$ cat src/rtl/adder_entry_ctrl_pkg.sv
// adder_entry_ctrl_pkg: shared state encoding and operand width
package adder_entry_ctrl_pkg;
  localparam int OP_W = 4;
  typedef enum logic [1:0] {
    ST_ENTER_A = 2'b01,
    ST_ENTER_B = 2'b10,
    ST_SHOW    = 2'b11
  } state_t;
endpackage

$ cat src/rtl/adder_entry_ctrl_if.sv
// adder_entry_ctrl_if: board-side switches/keys/LEDs and adder operand bus
interface adder_entry_ctrl_if;
  import adder_entry_ctrl_pkg::*;
  logic [OP_W-1:0] sw;
  logic            key_next;
  logic            key_clear;
  logic            ovf_in;
  logic [OP_W-1:0] op_a;
  logic [OP_W-1:0] op_b;
  logic            disp_en;
  logic [1:0]      stage;
  logic            ovf_led;
  logic [7:0]      op_count;
  modport master (output sw, key_next, key_clear, ovf_in,
                  input op_a, op_b, disp_en, stage, ovf_led, op_count);
  modport slave  (input sw, key_next, key_clear, ovf_in,
                  output op_a, op_b, disp_en, stage, ovf_led, op_count);
endinterface

$ cat src/rtl/adder_entry_ctrl_key_debounce.sv
// key_debounce: 2-flop synchroniser, debouncer and one-cycle rising-edge press pulse
module key_debounce #(
  parameter int DEBOUNCE_CYCLES = 500000
) (
  input  logic clk,
  input  logic reset,
  input  logic i_key,
  output logic o_press
);
  localparam int CW = $clog2(DEBOUNCE_CYCLES + 1);
  localparam logic [CW-1:0] LAST = CW'(DEBOUNCE_CYCLES - 1);
  logic [1:0]    r_sync;
  logic [CW-1:0] r_cnt;
  logic          r_arm, r_level, r_level_d, r_press;
  logic          w_key;
  assign w_key = r_sync[1];
  // Until the key is seen stably low after reset, a held key must not fire a press
  always_ff @(posedge clk) begin
    if (reset) begin
      r_sync    <= '0;
      r_cnt     <= '0;
      r_arm     <= 1'b0;
      r_level   <= 1'b0;
      r_level_d <= 1'b0;
      r_press   <= 1'b0;
    end else begin
      r_sync    <= {r_sync[0], i_key};
      r_level_d <= r_level;
      r_press   <= r_level & ~r_level_d;
      if (!r_arm) begin
        r_cnt <= (w_key || r_cnt == LAST) ? '0 : r_cnt + 1'b1;
        r_arm <= !w_key && r_cnt == LAST;
      end else if (w_key == r_level) r_cnt <= '0;
      else if (r_cnt == LAST) begin
        r_level <= w_key;
        r_cnt   <= '0;
      end else r_cnt <= r_cnt + 1'b1;
    end
  end
  assign o_press = r_press;
endmodule

$ cat src/rtl/adder_entry_ctrl.sv
// adder_entry_ctrl: operand entry FSM, display gating, overflow blink and addition counter
module adder_entry_ctrl
  import adder_entry_ctrl_pkg::*;
#(
  parameter int DEBOUNCE_CYCLES = 500000,
  parameter int BLINK_DIV       = 12500000
) (
  input logic               clk,
  input logic               reset,
  adder_entry_ctrl_if.slave bus
);
  localparam int BW = $clog2(BLINK_DIV + 1);
  localparam logic [BW-1:0] BLAST = BW'(BLINK_DIV - 1);
  state_t          r_state, w_nxt;
  logic [OP_W-1:0] r_op_a, r_op_b;
  logic            r_disp, r_ovf_led, r_phase;
  logic [BW-1:0]   r_blink_cnt;
  logic [7:0]      r_op_count;
  logic            w_next, w_clr;
  key_debounce #(.DEBOUNCE_CYCLES(DEBOUNCE_CYCLES)) u_next (
    .clk(clk), .reset(reset), .i_key(bus.key_next), .o_press(w_next));
  key_debounce #(.DEBOUNCE_CYCLES(DEBOUNCE_CYCLES)) u_clear (
    .clk(clk), .reset(reset), .i_key(bus.key_clear), .o_press(w_clr));
  always_comb
    w_nxt = w_clr ? ST_ENTER_A : !w_next ? r_state :
            r_state == ST_ENTER_A ? ST_ENTER_B :
            r_state == ST_ENTER_B ? ST_SHOW : ST_ENTER_A;
  // Outputs follow the next state so disp_en/ovf_led change on the same edge as stage
  always_ff @(posedge clk) begin
    if (reset) begin
      r_state     <= ST_ENTER_A;
      r_op_a      <= '0;
      r_op_b      <= '0;
      r_disp      <= 1'b0;
      r_ovf_led   <= 1'b0;
      r_phase     <= 1'b0;
      r_blink_cnt <= '0;
      r_op_count  <= '0;
    end else begin
      r_state   <= w_nxt;
      r_disp    <= w_nxt == ST_SHOW;
      r_ovf_led <= w_nxt == ST_SHOW && r_state == ST_SHOW && bus.ovf_in && r_phase;
      if (w_clr) begin
        r_op_a <= '0;
        r_op_b <= '0;
      end else begin
        if (r_state == ST_ENTER_A) r_op_a <= bus.sw;
        if (r_state == ST_ENTER_B) r_op_b <= bus.sw;
        if (r_state == ST_ENTER_B && w_next) r_op_count <= r_op_count + 1'b1;
      end
      if (w_nxt == ST_SHOW && r_state != ST_SHOW) begin
        r_phase     <= 1'b1;
        r_blink_cnt <= '0;
      end else if (w_nxt == ST_SHOW) begin
        r_blink_cnt <= r_blink_cnt == BLAST ? '0 : r_blink_cnt + 1'b1;
        if (r_blink_cnt == BLAST) r_phase <= ~r_phase;
      end else r_blink_cnt <= '0;
    end
  end
  assign bus.op_a     = r_op_a;
  assign bus.op_b     = r_op_b;
  assign bus.disp_en  = r_disp;
  assign bus.stage    = r_state;
  assign bus.ovf_led  = r_ovf_led;
  assign bus.op_count = r_op_count;
endmodule
$ cat src/flat_wrapper.sv
// flat-port wrapper written by rule: the top's interface ports become plain ports
module adder_entry_ctrl_flat import adder_entry_ctrl_pkg::*;
#(
  parameter int DEBOUNCE_CYCLES = 500000,
  parameter int BLINK_DIV       = 12500000
)
  (clk, reset, bus_sw, bus_key_next, bus_key_clear, bus_ovf_in, bus_op_a, bus_op_b, bus_disp_en, bus_stage, bus_ovf_led, bus_op_count);
  adder_entry_ctrl_if bus_i ();
  input logic clk;
  input logic reset;
  input wire logic [$bits(bus_i.sw)-1:0] bus_sw;
  input wire logic [$bits(bus_i.key_next)-1:0] bus_key_next;
  input wire logic [$bits(bus_i.key_clear)-1:0] bus_key_clear;
  input wire logic [$bits(bus_i.ovf_in)-1:0] bus_ovf_in;
  output wire logic [$bits(bus_i.op_a)-1:0] bus_op_a;
  output wire logic [$bits(bus_i.op_b)-1:0] bus_op_b;
  output wire logic [$bits(bus_i.disp_en)-1:0] bus_disp_en;
  output wire logic [$bits(bus_i.stage)-1:0] bus_stage;
  output wire logic [$bits(bus_i.ovf_led)-1:0] bus_ovf_led;
  output wire logic [$bits(bus_i.op_count)-1:0] bus_op_count;
  assign bus_i.sw = bus_sw;
  assign bus_i.key_next = bus_key_next;
  assign bus_i.key_clear = bus_key_clear;
  assign bus_i.ovf_in = bus_ovf_in;
  assign bus_op_a = bus_i.op_a;
  assign bus_op_b = bus_i.op_b;
  assign bus_disp_en = bus_i.disp_en;
  assign bus_stage = bus_i.stage;
  assign bus_ovf_led = bus_i.ovf_led;
  assign bus_op_count = bus_i.op_count;
  adder_entry_ctrl #(.DEBOUNCE_CYCLES(DEBOUNCE_CYCLES), .BLINK_DIV(BLINK_DIV)) u_core (.clk(clk), .reset(reset), .bus(bus_i));
endmodule
$ cat config.mk
export PLATFORM = asap7
export DESIGN_NAME = adder_entry_ctrl_flat
export DESIGN_NICKNAME = d
export VERILOG_FILES = /design/src/rtl/adder_entry_ctrl_pkg.sv /design/src/rtl/adder_entry_ctrl_if.sv /design/src/rtl/adder_entry_ctrl_key_debounce.sv /design/src/rtl/adder_entry_ctrl.sv /design/src/flat_wrapper.sv
export SDC_FILE = /design/constraint.sdc
export NUM_CORES = 1
export LEC_CHECK = 0
export ABC_AREA = 1
export BUFFER_PORTS_ARGS = -buffer_cell BUFx2_ASAP7_75t_R
export CAP_MARGIN = 20
export CORE_MARGIN = 3
export CORE_UTILIZATION = 50
export CORNER = TC
export CTS_CLUSTER_SIZE = 12
export DETAILED_ROUTE_END_ITERATION = 10
export PLACE_DENSITY = 0.71
export SYNTH_ARGS = -nofsm -noshare
export SYNTH_HDL_FRONTEND = slang
export SYNTH_SLANG_ARGS = --single-unit
$ cat constraint.sdc
# times in ps, capacitances in fF
create_clock -name clk -period 320 [get_ports clk]
set_input_delay 16 -clock clk [delete_from_list [all_inputs] [get_ports clk]]
set_output_delay 16 -clock clk [all_outputs]
set_load 3 [all_outputs]
# Yosys cells after proc, flatten, opt, wreduce, memory -nomap -nowiden
# Cells that the tools add are included.
# Widths: inputs -> output; s select.
# word_totals
regBits,95
input_bits,9
out_inout_bits,20
elab_cells,79
# classes
add_sub_neg,4
n_eq_ne,10
mux,17
n_bitwise,9
n_reduce_logical,19
# ops
cell,count
$mux 19,8
$add 19x1->19 const B,2
$eq 19x19->1 const B,2
$add 24x1->24 const B,1
$eq 24x24->1 const B,1
$add 8x1->8 const B,1
$mux 2,4
$logic_and 1x1->1,7
$not 1->1,7
$eq 2x2->1 const B,3
$reduce_and 3->1,2
$mux 1,5
$reduce_and 2->1,2
$reduce_bool 2->1,2
$reduce_or 4->1,1
$and 1x1->1,2
$eq 1x1->1,2
$eq 2x1->1 const B,1
$logic_not 1->1,2
$logic_or 1x1->1,2
$ne 2x2->1 const B,1
$reduce_or 2->1,1

# Logic depth before layout (Yosys ltp)
# Gate-level depths: netlist (run 1).
# logic_depth
ltp_word,9
ltp_mapped,9
ltp_nobuf,8

# Hierarchy
# From an unflattened synthesis (run 1), not the netlist that was laid out.
# unflattened
cells_unflattened,550
area_unflattened_um2,73.017
# by_module_without_submodules
mod,n_inst,cells_per_inst,area_per_inst_um2,seq_area_each_um2
key_debounce,2,138,19.114,7.290
adder_entry_ctrl,1,274,34.788,13.122

# Least setup slack after synthesis (run 1)
# OpenSTA, ideal clock, no wires.
# synth_timing
path_kind,reg2reg
start,reg u_core.r_blink_cnt[0]
end,reg u_core.r_blink_cnt[9]
setup_time_ps,20.1
t_arrival_ps,249.8
required_ps,299.9
setup_slack_ps,50.1
stages_incl_launch_ff,8
n_path_buf,1
synth_period_minus_slack_ps,269.9
cell_sequence,DFFHQNx1 > NOR2x1 > AND3x1 > NAND2x1 > NOR2x1 > AOI21x1 > BUFx6f > AND3x2
# synth_via
elab_chain_cells,2
elab_cells_between_ends,3
cone_classes,add/sub (1); eq/ne (1); reduce/logical (1)
# synth_rtl
item,line_no,source
start: declaration,adder_entry_ctrl.sv:17,logic [BW-1:0] r_blink_cnt;
start signal: assignment,adder_entry_ctrl.sv:55,r_blink_cnt <= r_blink_cnt == BLAST ? '0 : r_blink_cnt + 1'b1;
branches (longest 2 deep; another with $add 24x1->24),n/a,
# Parallel ways; which one is timed is not known.
# A chain may end at the register's enable or synchronous reset.

# Worst setup path after layout (run 1)
# layout_timing
start,reg u_core.r_blink_cnt[0]
end,reg u_core.r_blink_cnt[12]
# The elaborated chain is that of the path after synthesis.

==> results.toml, run 1 <==
[hold_path]
hold_class = "input port to flop"

[run_status]
status = "completed"

[synthesis]
syn_inst = 569
syn_area_um2 = 70.8
syn-num-nets = 578
yosys.area.top_type_share_pct = 39.1
yosys_most_used_dff = "DFFHQNx1"
synth-seq-cells = 95
yosysTopAreaCell = "DFFHQNx1"
synthTopCellsByArea = "DFFHQNx1, NAND2x1, NOR2x1, INVx1, AND3x1"
yosysUniqueCellTypes = 32
synthArstFlopShare_pct = 0
synth-warning-count = 1
avgSynthCellArea_um2 = 0.124
ys_seq_area_share_pct = 39.1

[drt]
drt-pass1-iter-count = 3
vias = 4412
wire_per_inst_um = 1.56
first_iter_violations = 100
ant_nets = 0
post-route-drc-count = 0
wl_mm = 1.11
via_per_inst = 6.20

[sta]
setup_viol = 0
fin_tns_setup_ps = 0
hold_viol = 0
min_period_ps = 284
worst_pin_slew_ps = 99.2
max_freq_mhz = 3520
slew_headroom_pct = 69.0
maxSlewViolCount = 0
clock_skew_ps = 5.47
rsz0062_at_grt = "no"
min_period_over_period_pct = 88.8

[floorplan]
core_area_um2 = 137
start_util_pct = 51.6
dieArea_um2 = 320
fp.dieW_um = 17.9
die_h_um = 17.9
rows = 43
io_pins = 29

[pwr]
power_frac_seq_pct = 56.5
p_clk_share_pct = 39.6
internal_power_uw = 487
power.density_nw_per_um2 = 8000
leakagePower_nw = 68.1
combPwrFrac_pct = 4.0
swShare_pct = 22.5
ir_drop_mv = 2.46
p_sw_uw = 141

[clock_network]
cts_tree = "done"
clockBufferDepth = 2
clkLatencyLatePin_ps = 67
htreeDepth = 3
clkSinkCount = 95
cts_buffers = 9
post_cts_resize_count = 0
path_clk_slew_ps = 29
cts_root_buf = "BUFx4"

[grt]
grt_usage_pct = 4.34
grt_pass1_wl_mm = 1.89
grt_overflow = 0
grt_pass1_vias = 4325
m4_usage_pct = 2.25
grt_most_used_layer = "M2"
grt_util_m2_pct = 8.95
use_m3_pct = 8.59
grt_max_degree = 17

[layout]
areaGrowthSynthToFinish_pct = 10.9
finalNonFillerCells = 712
final_cell_mix = "DFFHQNx1, INVx1, NAND2x1"
diodes = 0
final_nets = 630
drive_gt1_share_pct = 23.5
mostFrequentLayoutCell = "DFFHQNx1"

[place]
dp.final_hpwl_um = 865
gp_congestion = 0.507
placed_cells = 677
place.port_buffers = 28

[worst_setup_path]
setup.worst_path.start_class = "flop"
worstPathMaxFanout = 4
cp-end-kind = "flop"
worstPathArrival_ps = 340
required_ps = 375
critPathKind = "flop to flop"

[flow_run]
drv_cap = 0
==> Yosys cell counts, drive strengths merged, types with 5 or more instances <==
cell and instances:
NAND2 86, AND3 49, OA211 8, AND2 36, OAI21 13, XOR2 7
BUF 9, NAND3 12, INV 89, OR4 5, AND4 15, DFFHQN 95
AO21 20, OR3 7, OA21 7, NOR2 72, AOI21 18, NOR3 10
==> power groups by stage <==
stage / combinational (mW) / clock [mW] / sequential (mW)
3_5_place_dp: 0.0212 / 0 / 0.370
5_1_grt: 0.0263 / 0.263 / 0.355
3_3_place_gp: 0.0209 / 0 / 0.370
6_report: 0.0249 / 0.248 / 0.355
2_1_floorplan: 0.0166 / 0 / 0.370
4_1_cts: 0.0251 / 0.253 / 0.355
==> cell type report <==
class                      instances  area (µm²)
fill                             691        58.8
multi-input combinational        376        38.4
sequential                        95        27.7
inverter                          89        3.94
timing repair buffer              50        3.69
tap                               86        2.51
clock buffer                      12        1.87
clock inverter                     4       0.379
==> worst max-delay path: stages (launching register included) <==
cell and delay (ps):
DFFHQNx1 73, NOR3x1 31, NAND2x1 34, NOR2x1 28, NAND2x2 23, NOR2x1 24
INVx1 20, AND2x2 22, AND2x2 19
==> kinds of logic after synthesis <==
kind of cell / synth area share (%)
AOI/OAI and AO/OA: 11.3
xor gates and xnor gates: 2.49
buffers and inverters: 6.61
DFF: 39.1
and+or+nand+nor: 40.5
==> path summary, 6_finish.rpt <==
check	start	endpoint	slack, ps	cells after the start
setup / recovery	u_core.r_blink_cnt[0]	u_core.r_blink_cnt[12]	36	8
hold / removal	bus_sw[2]	u_core.bus.op_b[2]	12	4
hold reg to reg	u_core.u_clear.r_sync[0]	u_core.u_clear.r_sync[1]	48	1
setup reg to reg	u_core.r_blink_cnt[0]	u_core.r_blink_cnt[12]	36	8
==> sequential cells by signal, summed over array words and instances (netlist names), 2 cells and up <==
register,flops
u_core.u_clear.r_sync,2
u_core.bus.op_b,4
u_core.u_next.r_sync,2
u_core.u_clear.r_cnt,19
u_core.r_blink_cnt,24
u_core.bus.op_a,4
u_core.bus.stage,2
u_core.u_next.r_cnt,19
u_core.bus.op_count,8
==> layer usage <==
layer,part of all wire [%],wire (µm)
M4,9.6,107
M2,40,449
M6,0,0
M3,48,530
M5,2.3,26
M7,0,0
==> timing repair <==
item,in CTS,in global routing
hold buffers,19,0
setup buffers,0,0
endpoints found under the hold margin,20,0
==> stage by stage <==
step           util (%)  worst slack [ps]  power, mW  area, µm²  hold slack [ps]
4_1_cts            57.2              35.9      0.633       78.5             9.89
2_1_floorplan         -              50.1      0.387       70.8             13.0
6_report           57.2              35.8      0.628       78.5             12.5
3_5_place_dp       54.6              37.6      0.391       74.9             40.4
5_1_grt            57.2              24.3      0.644       78.5             7.07
3_3_place_gp       54.6              40.9      0.391       74.9             40.1
No activity file was read; power rests on OpenSTA's default activity.
==> inputs of run 2 (changes only) <==
--- a/config.mk
+++ b/config.mk
@@ -14,6 +14,7 @@
 export CTS_CLUSTER_SIZE = 12
 export DETAILED_ROUTE_END_ITERATION = 10
 export PLACE_DENSITY = 0.71
+export RECOVER_POWER = 100
 export SYNTH_ARGS = -nofsm -noshare
 export SYNTH_HDL_FRONTEND = slang
 export SYNTH_SLANG_ARGS = --single-unit
==> results.toml, run 2 (synthesis gave the netlist of run 1 again) <==
[run_status]
status = "completed"

[hold_path]
hp-start = "bus_sw[3]"
hold_class = "input port to flop"

[layout]
diodes = 0
largest_register_ff_count = 24
areaGrowthSynthToFinish_pct = 10.6
final_util_pct = 57.1
reg.largest.list = "u_core.r_blink_cnt (24), u_core.u_clear.r_cnt (19), u_core.u_next.r_cnt (19)"
final_nets = 630
fill_cells = 694
finalNonFillerCells = 712
largest-register = "u_core.r_blink_cnt"
final_cell_mix = "DFFHQNx1, INVx1, NAND2x1"
drive_gt1_share_pct = 22.8
mostFrequentLayoutCell = "DFFHQNx1"

[worst_setup_path]
crit_top_cell = "NOR2x1"
cpPeakStageDelay_ps = 65
critPathSlowestCell = "DFFHQNx1"
cp-startpoint = "u_core.u_next.r_cnt[0]"
critPathBufInv = 0
cp_top_family = "simple AND/OR/NAND/NOR gates"
setup.worst_path.start_class = "flop"
worstPathMaxFanout = 8
critPathKind = "flop to flop"
required_ps = 373
r2r_start = "u_core.u_next.r_cnt[0]"
path_cells = "NOR2x1, AND3x1, NAND2x1, NOR2x1, NAND2x1, XOR2x2, NOR2x1"
worstPathArrival_ps = 344
cp-end-kind = "flop"

[floorplan]
rows = 43
fp.dieW_um = 17.9
core_area_um2 = 137
start_util_pct = 51.6
io_pins = 29
dieArea_um2 = 320
die_h_um = 17.9

[sta]
max_freq_mhz = 3440
min_period_over_period_pct = 90.9
slew_headroom_pct = 69.2
clock_skew_ps = 6.26
fin_tns_setup_ps = 0
setup_viol = 0
min_period_ps = 291
worst_pin_slew_ps = 98.7
maxSlewViolCount = 0
rsz0062_at_grt = "no"
hold_viol = 0

[drt]
first_iter_violations = 103
m4WireLength_um = 102
drt-pass1-iter-count = 2
vias = 4452
post-route-drc-count = 0
m3_wirelength_um = 537
ant_nets = 0
wire_per_inst_um = 1.57
wl_m2_um = 452
via_per_inst = 6.25
wl_mm = 1.12

[place]
gp_congestion = 0.507
dp.final_hpwl_um = 865
placed_cells = 677
place.port_buffers = 28

[clock_network]
cts_tree = "done"
path_clk_slew_ps = 30
clkSinkCount = 95
cts_buffers = 9
cts_root_buf = "BUFx4"
clockBufferDepth = 2
post_cts_resize_count = 0
clkLatencyLatePin_ps = 68
htreeDepth = 3

[grt]
grt_pass1_vias = 4325
grt_max_degree = 17
grt_overflow = 0
grt_usage_pct = 4.34
grt_pass1_wl_mm = 1.89

[flow_run]
drv_cap = 0

[pwr]
ir_drop_mv = 2.46
leakagePower_nw = 67.8
power.density_nw_per_um2 = 8020
## run 2: power breakdown
part / leakage, nW / total [mW] / switching (mW) / internal [mW]
sequential: 20.9 / 0.355 / 0.00284 / 0.352
combinational: 43.9 / 0.0248 / 0.0130 / 0.0118
clock: 3.04 / 0.249 / 0.125 / 0.123
## run 2: worst paths after layout
check / endpoint / slack [ps] / cells past startpoint
worst min register to register: u_core.u_clear.r_sync[1] / 48 / 1
worst max-delay path: u_core.u_next.r_cnt[14] / 29 / 7
worst min-delay path: u_core.bus.op_a[3] / 13 / 4
worst max register to register: u_core.u_next.r_cnt[14] / 29 / 7
## run 2: timing repair
action | 4_1_cts | 5_1_grt
endpoints found under the hold margin | 20 | 0
endpoints found under the setup margin | 0 | 0
hold buffers | 19 | 0
setup buffers | 0 | 0
## run 2: tightest hold or removal path: cells and delay by family
kind	cells	cell delay, ps
AO/OA/AOI/OAI	1	30
buffers and inverters	3	50
## run 2: metrics by stage
stage	instance area [µm²]	setup slack [ps]	power (mW)	hold slack (ps)
3_5_place_dp	74.9	37.6	0.391	40.4
4_1_cts	78.5	35.9	0.633	9.89
2_1_floorplan	70.8	50.1	0.387	13.0
6_report	78.3	29.1	0.628	12.8
5_1_grt	78.3	13.1	0.644	7.07
3_3_place_gp	74.9	40.9	0.391	40.1
## run 2: cell type report
cell class                 instances  area, µm²  share of cell area, %
sequential                        95       27.7                   35.4
clock inverter                     4      0.379                  0.484
inverter                          89       3.89                   4.97
multi-input combinational        376       38.3                   48.9
timing repair buffer              50       3.66                   4.67
tap                               86       2.51                   3.20
clock buffer                      12       1.87                   2.38
## run 2: routing by layer
layer | global-route usage (%) | part of all wire, % | vias up
M4 | 2.25 | 9.1 | 26
M5 | 1.37 | 2.2 | 0
M2 | 8.95 | 40 | 2357
M7 | 0 | 0 | -
M3 | 8.59 | 48 | 148
M6 | 0 | 0 | 0
M1 | - | - | 1921
==> inputs of run 3 (changes only) <==
--- a/config.mk
+++ b/config.mk
@@ -8,13 +8,15 @@
 export ABC_AREA = 1
 export BUFFER_PORTS_ARGS = -buffer_cell BUFx2_ASAP7_75t_R
 export CAP_MARGIN = 20
-export CORE_MARGIN = 3
+export CORE_MARGIN = 2.5
 export CORE_UTILIZATION = 50
 export CORNER = TC
 export CTS_CLUSTER_SIZE = 12
 export DETAILED_ROUTE_END_ITERATION = 10
+export GPL_ROUTABILITY_DRIVEN = 0
 export PLACE_DENSITY = 0.71
 export RECOVER_POWER = 100
+export SETUP_SLACK_MARGIN = 50.0
 export SYNTH_ARGS = -nofsm -noshare
 export SYNTH_HDL_FRONTEND = slang
 export SYNTH_SLANG_ARGS = --single-unit
==> results.toml, run 3 (synthesis gave the netlist of run 1 again) <==
[sta]
setup_viol = 0
clock_skew_ps = 4.48
max_freq_mhz = 3520
hold_viol = 0
rsz0062_at_grt = "yes"
slew_headroom_pct = 66.4
maxSlewViolCount = 0
min_period_over_period_pct = 88.9
min_period_ps = 284
fin_tns_setup_ps = 0
worst_pin_slew_ps = 108

[layout]
largest_register_ff_count = 24
final_nets = 651
finalNonFillerCells = 733
largest-register = "u_core.r_blink_cnt"
reg.largest.list = "u_core.r_blink_cnt (24), u_core.u_clear.r_cnt (19), u_core.u_next.r_cnt (19)"
diodes = 0
final_cell_mix = "DFFHQNx1, INVx1, NAND2x1"
areaGrowthSynthToFinish_pct = 13.8
drive_gt1_share_pct = 25.8
mostFrequentLayoutCell = "DFFHQNx1"

[worst_setup_path]
worstPathMaxFanout = 5
critPathKind = "flop to flop"
rr_worst_depth = 7
setup.worst_path.start_class = "flop"
timing.rr.end = "u_core.r_blink_cnt[9]"
required_ps = 375
cp-end-kind = "flop"
r2r_setup_slack_ps = 36
worstPathArrival_ps = 339
r2r_start = "u_core.r_blink_cnt[0]"

[floorplan]
rows = 43
start_util_pct = 51.6
dieArea_um2 = 286
fp.dieW_um = 16.9
core_area_um2 = 137
die_h_um = 16.9
io_pins = 29

[pwr]
ir_drop_mv = 2.72
power_uw = 648
power.density_nw_per_um2 = 8040
p_clk_share_pct = 41.4
internal_power_uw = 513
leakagePower_nw = 72.8
swShare_pct = 20.8
combPwrFrac_pct = 3.8
power_frac_seq_pct = 54.8
p_sw_uw = 135

[clock_network]
clockBufferDepth = 2
htreeDepth = 3
cts_root_buf = "BUFx4"
cts_tree = "done"
path_clk_slew_ps = 29
clkSinkCount = 95
cts_buffers = 9
clkLatencyLatePin_ps = 67

[hold_path]
hold_class = "input port to flop"
hp-start = "reset"
min_path_cells = 5
hold_end = "u_core.bus.op_count[2]"

[drt]
via_per_inst = 6.13
wire_per_inst_um = 1.53
wl_mm = 1.12
post-route-drc-count = 0
vias = 4492
ant_nets = 0
first_iter_violations = 68
drt-pass1-iter-count = 3

[grt]
grt_overflow = 0
grt_pass1_wl_mm = 1.86
grt_usage_pct = 4.87
grt_pass1_vias = 4357
grt_max_degree = 16

[place]
dp.final_hpwl_um = 849
placed_cells = 676
place.port_buffers = 28

[run_status]
status = "completed"

[flow_run]
drv_cap = 0
-- run 3: area by class of cell --
cell class | count | area, µm²
flip-flops and latches | 95 | 27.7
clock buffers | 15 | 2.39
multi-input cells | 376 | 38.4
well taps | 86 | 2.51
repair buffers | 71 | 5.54
fillers | 697 | 56.7
inverters | 89 | 3.91
clock inverters | 1 | 0.102
-- run 3: through the flow --
stage	utilization (%)	area [µm²]	worst slack (ps)	hold slack (ps)
3_5_place_dp	54.5	74.8	36.1	40.1
6_report	58.7	80.6	35.7	13.0
4_1_cts	57.6	79.1	44.5	9.22
3_3_place_gp	54.5	74.8	42.5	40.1
5_1_grt	58.7	80.6	22.9	8.47
2_1_floorplan	-	70.8	50.1	13.0
-- run 3: what timing repair did --
item                                   CTS  global route
setup endpoints to repair               24            35
setup buffers                            2            20
pin swaps                                2             4
endpoints found under the hold margin   23             0
hold buffers                            19             0
resized for setup                        4            10
-- run 3: worst max path at each step --
stage	startpoint	endpoint	slack, ps	depth (start not counted)
detailed placement	u_core.u_next.r_cnt[0]	u_core.u_next.r_cnt[17]	36	6
floorplan	u_core.r_blink_cnt[0]	u_core.r_blink_cnt[9]	50	7
global placement	u_core.u_next.r_cnt[0]	u_core.u_next.r_cnt[16]	42	6
global route	u_core.r_blink_cnt[4]	u_core.r_blink_cnt[20]	23	6
CTS	u_core.r_blink_cnt[0]	u_core.r_blink_cnt[12]	44	8
finish	u_core.r_blink_cnt[0]	u_core.r_blink_cnt[9]	36	7
-- run 3: power by group through the flow --
stage	Combinational, mW	Clock, mW	Sequential [mW]
2_1_floorplan	0.0166	0	0.370
3_3_place_gp	0.0207	0	0.370
3_5_place_dp	0.0208	0	0.370
4_1_cts	0.0248	0.272	0.355
5_1_grt	0.0262	0.281	0.355
6_report	0.0249	0.268	0.355
-- run 3: worst max-delay path, cell delays in order, from the launching register on --
cell      delay [ps]
DFFHQNx1          68
NOR3x1            28
NAND2x1           34
NOR2x2            19
NAND2x1           33
NOR2x1            34
INVx1             23
AND3x2            31
-- run 3: metal layers --
metal | GRT usage (%) | vias up | wire length, µm
M2 | 9.93 | 2371 | 448
M6 | 0 | 0 | 0
M5 | 0.951 | 0 | 14
M7 | 0 | - | 0
M3 | 10.1 | 135 | 570
M1 | - | 1963 | -
M4 | 2.65 | 23 | 90
